==> config.mk <==
export PLATFORM = ihp-sg13g2
export DESIGN_NAME = axis_sample_packer
export DESIGN_NICKNAME = d
export VERILOG_FILES = /design/src/rtl/axis_sample_packer.sv
export SDC_FILE = /design/constraint.sdc
export NUM_CORES = 1
export LEC_CHECK = 0
export BUFFER_PORTS_ARGS = -buffer_cell sg13g2_buf_2
export CAP_MARGIN = 20
export CORE_MARGIN = 17
export CORE_UTILIZATION = 50
export CTS_CLUSTER_SIZE = 8
export DETAILED_ROUTE_END_ITERATION = 12
export MAX_ROUTING_LAYER = Metal4
export PLACE_DENSITY = 0.73
export SLEW_MARGIN = 10
export SYNTH_ARGS = -nofsm -noshare
export SYNTH_HDL_FRONTEND = slang
export SYNTH_SLANG_ARGS = --single-unit
export TNS_END_PERCENT = 10
==> constraint.sdc <==
create_clock -name axis_clk -period 1.7 [get_ports axis_clk]
set_clock_uncertainty 0.05 [all_clocks]
set_input_delay 0.085 -clock axis_clk [delete_from_list [all_inputs] [get_ports axis_clk]]
set_output_delay 0.085 -clock axis_clk [all_outputs]
set_load 0.005 [all_outputs]
==> src/rtl/axis_sample_packer.sv <==
// Packs SAMPLE_WIDTH samples, lane 0 first, into BUS_WIDTH AXI-Stream words.
// A flush request emits the pending partial word with its unused lanes zeroed.
module axis_sample_packer #(
    parameter int SAMPLE_WIDTH = 16,
    parameter int BUS_WIDTH    = 256
) (
    input  logic                    axis_clk,
    input  logic                    rst,
    input  logic                    s_axis_tvalid,
    output logic                    s_axis_tready,
    input  logic [SAMPLE_WIDTH-1:0] s_axis_tdata,
    input  logic                    flush,
    output logic [BUS_WIDTH-1:0]    m_axis_tdata,
    output logic                    m_axis_tvalid,
    input  logic                    m_axis_tready,
    output logic [31:0]             word_count,
    output logic [15:0]             partial_count
);
    localparam int R  = BUS_WIDTH / SAMPLE_WIDTH;
    localparam int CW = (R > 1) ? $clog2(R) : 1;
    localparam logic [CW-1:0] LAST = CW'(R - 1);

    if ((R < 2) || ((R & (R - 1)) != 0) || (R * SAMPLE_WIDTH != BUS_WIDTH)) begin : g_bad_params
        $error("BUS_WIDTH must be a power-of-2 multiple (>=2) of SAMPLE_WIDTH");
    end

    logic [BUS_WIDTH-1:0] acc;
    logic [BUS_WIDTH-1:0] acc_wr;
    logic [CW-1:0]        cnt;
    logic                 flush_pend;
    logic                 run;

    logic accept;
    logic complete;
    logic out_free;
    logic m_hs;
    logic flush_load;
    logic flush_set;

    // Only the word-completing beat must wait for a held output word.
    assign s_axis_tready = run & ~flush_pend
                         & ~((cnt == LAST) & m_axis_tvalid & ~m_axis_tready);

    assign accept     = s_axis_tvalid & s_axis_tready;
    assign complete   = accept & (cnt == LAST);
    assign m_hs       = m_axis_tvalid & m_axis_tready;
    assign out_free   = ~m_axis_tvalid | m_axis_tready;
    assign flush_load = flush_pend & out_free;
    assign flush_set  = flush & ~flush_pend & ~complete & (accept | (cnt != '0));

    always_comb begin
        acc_wr = acc;
        acc_wr[cnt*SAMPLE_WIDTH +: SAMPLE_WIDTH] = s_axis_tdata;
    end

    always_ff @(posedge axis_clk or negedge rst) begin
        if (!rst) begin
            run           <= 1'b0;
            acc           <= '0;
            cnt           <= '0;
            flush_pend    <= 1'b0;
            m_axis_tdata  <= '0;
            m_axis_tvalid <= 1'b0;
            word_count    <= '0;
            partial_count <= '0;
        end else begin
            run <= 1'b1;

            if (m_hs) begin
                word_count <= word_count + 32'd1;
            end

            // Accept and flush_load are mutually exclusive: tready is low while pending.
            if (complete) begin
                m_axis_tdata  <= acc_wr;
                m_axis_tvalid <= 1'b1;
                acc           <= '0;
                cnt           <= '0;
            end else if (flush_load) begin
                m_axis_tdata  <= acc;
                m_axis_tvalid <= 1'b1;
                acc           <= '0;
                cnt           <= '0;
                flush_pend    <= 1'b0;
                if (partial_count != 16'hFFFF) begin
                    partial_count <= partial_count + 16'd1;
                end
            end else begin
                if (accept) begin
                    acc <= acc_wr;
                    cnt <= cnt + 1'b1;
                end
                if (m_hs) begin
                    m_axis_tvalid <= 1'b0;
                end
            end

            if (flush_set) begin
                flush_pend <= 1'b1;
            end
        end
    end

endmodule

==> results.json <==
{
  "status": "finished, violations left",
  "violations": "max-fanout violations",
  "seqPwrFrac_pct": 51.4,
  "cts_made_buffers": 88,
  "intPower_mw": 30.69,
  "grt_antenna_before_repair": 0,
  "syn_area_um2": 44590,
  "nets": 2541,
  "hold_ws_ns": 0.1676,
  "drc_errors": 0,
  "required_ns": 1.86,
  "cp_max_fo": 8,
  "synth-seq-cells": 567,
  "place.gp.congestion": 0.6759,
  "routedWlPerCell_um": 37.32,
  "die_w_um": 332.6,
  "cp-start-kind": "flop",
  "fin_crit_sh_pct": 92.68,
  "synth_top_area_share_pct": 62.30,
  "r2r_end": "acc[79]",
  "antenna_cells": 0,
  "netlist_instances": 1979,
  "row_count": 78,
  "crit_path_end_kind": "flop",
  "nWellTaps": 0,
  "finalSetupViolations": 0,
  "final_cell_mix": "567 x dfrbpq_1, 357 x buf_2, 279 x buf_1, 259 x mux2_1, 173 x nand2_1",
  "min_period_ns": 1.576,
  "final_area_um2": 51600,
  "clock-root-buffer": "buf_16",
  "r2r-start": "cnt[2]",
  "reg2reg_depth": 6,
  "syn_avg_cell_area_um2": 22.53,
  "clockPowerShare_pct": 31.4,
  "detail-route-antenna-nets": 0,
  "grt_pass1_vias": 17640,
  "core_area_um2": 87890,
  "drv_fanout": 1,
  "netlist-cell-type-count": 36,
  "initial_core_util_pct": 50.73,
  "critPathMaxStageDelay_ns": 0.37,
  "power_leakage_nw": 2674,
  "clock-sinks": 567,
  "comb_power_share_pct": 17.2,
  "cp_slowest_cell": "nor3_1",
  "drt_pass1_iterations": 5,
  "place_area_um2": 46900,
  "clock_latency_ns": 0.34,
  "slew_headroom_pct": 81.43,
  "via_count": 16700,
  "clockBufferDepth": 3,
  "seq_area_frac_synth_pct": 62.30,
  "routed_wl_um": 94360,
  "yosys.area.top_type": "dfrbpq_1",
  "detail_route.iter0.violations": 915,
  "clkTransAtPathRegs_ns": 0.03,
  "crit_arrival_ns": 1.74,
  "critical_path_class": "flop to flop",
  "worstPathCellList": "buf_1 > nand2b_1 > nor3_1 > buf_2 > nand3_1 > a21oi_1",
  "gr-usage-all-layers_pct": 15.18,
  "peakVddDrop_mv": 9.067,
  "maxCapViolations": 0,
  "synthTopCellsByArea": "dfrbpq_1 62%, mux2_1 11%, o21ai_1 3.2%, a21o_1 3.1%, nand2_1 2.8%",
  "areaGrowthSynthToFinish_pct": 15.73,
  "grt_max_degree": 17,
  "dieArea_um2": 110600,
  "hold_viol": 0,
  "powerDensity_nw_per_um2": 757.4,
  "rsz0062_at_grt": "true",
  "grt_pass1_wl_um": 139600,
  "ys.warnings.count": 1,
  "swShare_pct": 21.47,
  "hpwlAfterDp_um": 71680,
  "drive_above_1_share_pct": 19.19,
  "port-buffer-count": 326,
  "grt_overflow": 0,
  "tightest_slew_ns": 0.4656,
  "max_freq_ghz": 0.6347,
  "slew_violations": 0,
  "switchingPower_mw": 8.391,
  "dieHeight_um": 332.6,
  "r2r_slack_ns": 0.12,
  "syn_nets": 2000,
  "holdCritPathClass": "input pin to asynchronous set/reset pin",
  "layout_commonest_cell": "dfrbpq_1",
  "htree_levels": 4,
  "top_level_ports": 327,
  "cts_tree": "built",
  "post_drt_via_cell_ratio": 6.608
}
-- critical path: cells and delay by family (launching register included) --
kind | cells | cell delay (ns)
compound gates | 1 | 0.09
buf+inv | 2 | 0.36
flops | 1 | 0.24
simple gates | 3 | 0.72
-- state kept, by name (all words and copies together) (netlist names) --
signal	cells
acc	256
cnt	4
flush_pend	1
m_axis_tdata	256
m_axis_tvalid	1
partial_count	16
run	1
word_count	32
-- synth_stat cells, drive strengths merged --
cell    number
nand3       96
or3          7
and3         5
nor3        21
tiehi        1
nor2b        5
a21o       108
inv         15
nand2      174
nand4       18
buf        220
nand2b       8
and4         2
a221oi       1
a21oi       89
dfrbpq     567
o21ai      156
nand3b       3
a22oi        2
nor4        33
or4          7
and2        50
mux2       259
xor2         9
or2          9
nor2        83
xnor2       31
-- power groups by stage --
stage,sequential (mW),combinational [mW],clock (mW)
3_3_place_gp,20.2,6.50,0
3_5_place_dp,20.2,6.64,0
5_1_grt,20.2,7.22,12.8
2_1_floorplan,20.0,5.93,0
4_1_cts,20.1,6.70,12.3
6_report,20.1,6.72,12.3
-- final cells by class --
class | instances | area (µm²)
clock buffers | 97 | 4400
repair buffers | 671 | 5866
tie cells | 1 | 7.258
clock inverters | 1 | 5.443
fillers | 4209 | 36280
inverters | 15 | 83.46
multi-input cells | 1176 | 13460
flip-flops and latches | 567 | 27780
-- cells by family after synthesis --
kind of cell | after synthesis | share of synthesized area, %
mux | 259 | 10.54
other cells | 1 | 0.01628
xor+xnor | 40 | 1.302
simple gates | 521 | 10.16
compound gates | 356 | 8.154
flops | 567 | 62.30
buf+inv | 235 | 7.528
-- worst max-delay path by stage --
| stage | slack [ns] | to | startpoint | depth (start not counted) |
|---|---|---|---|---|
| after detailed placement | 0.14 | acc[79] | cnt[2] | 6 |
| after global routing | -0.007 | acc[106] | cnt[1] | 6 |
| after floorplan | 0.42 | m_axis_tdata[0] | cnt[2] | 10 |
| after CTS | 0.12 | acc[79] | cnt[2] | 6 |
| after global placement | 0.16 | acc[236] | cnt[1] | 7 |
| final | 0.12 | acc[79] | cnt[2] | 6 |
-- repair_timing --
| action | in CTS | in global routing |
|---|---|---|
| setup buffers | 0 | 0 |
| hold endpoints to repair | 52 | 0 |
| resized for setup | 0 | 2 |
| endpoints found under the setup margin | 0 | 10 |
| hold buffers | 17 | 0 |
-- metal layers --
layer,vias to the layer above,GRT usage [%],wire [µm]
Metal1,8360,-,-
Metal2,7957,25.54,47060
Metal3,387,18.49,44090
Metal4,0,0.6234,3205
Metal5,-,-,0
-- metrics by stage --
| step | power [mW] | setup TNS [ns] | instances | utilization, % | setup slack (ns) |
|---|---|---|---|---|---|
| 3_5_place_dp | 26.87 | 0 | 2413 | 53.37 | 0.1377 |
| 6_report | 39.09 | 0 | 2528 | 58.72 | 0.1244 |
| 5_1_grt | 40.19 | -0.01916 | 2528 | 58.72 | -0.007286 |
| 2_1_floorplan | 25.94 | 0 | 1979 | - | 0.4192 |
| 3_3_place_gp | 26.70 | 0 | 2413 | 53.37 | 0.1598 |
| 4_1_cts | 39.12 | 0 | 2528 | 58.70 | 0.1164 |
(Power assumes the default switching activity.)
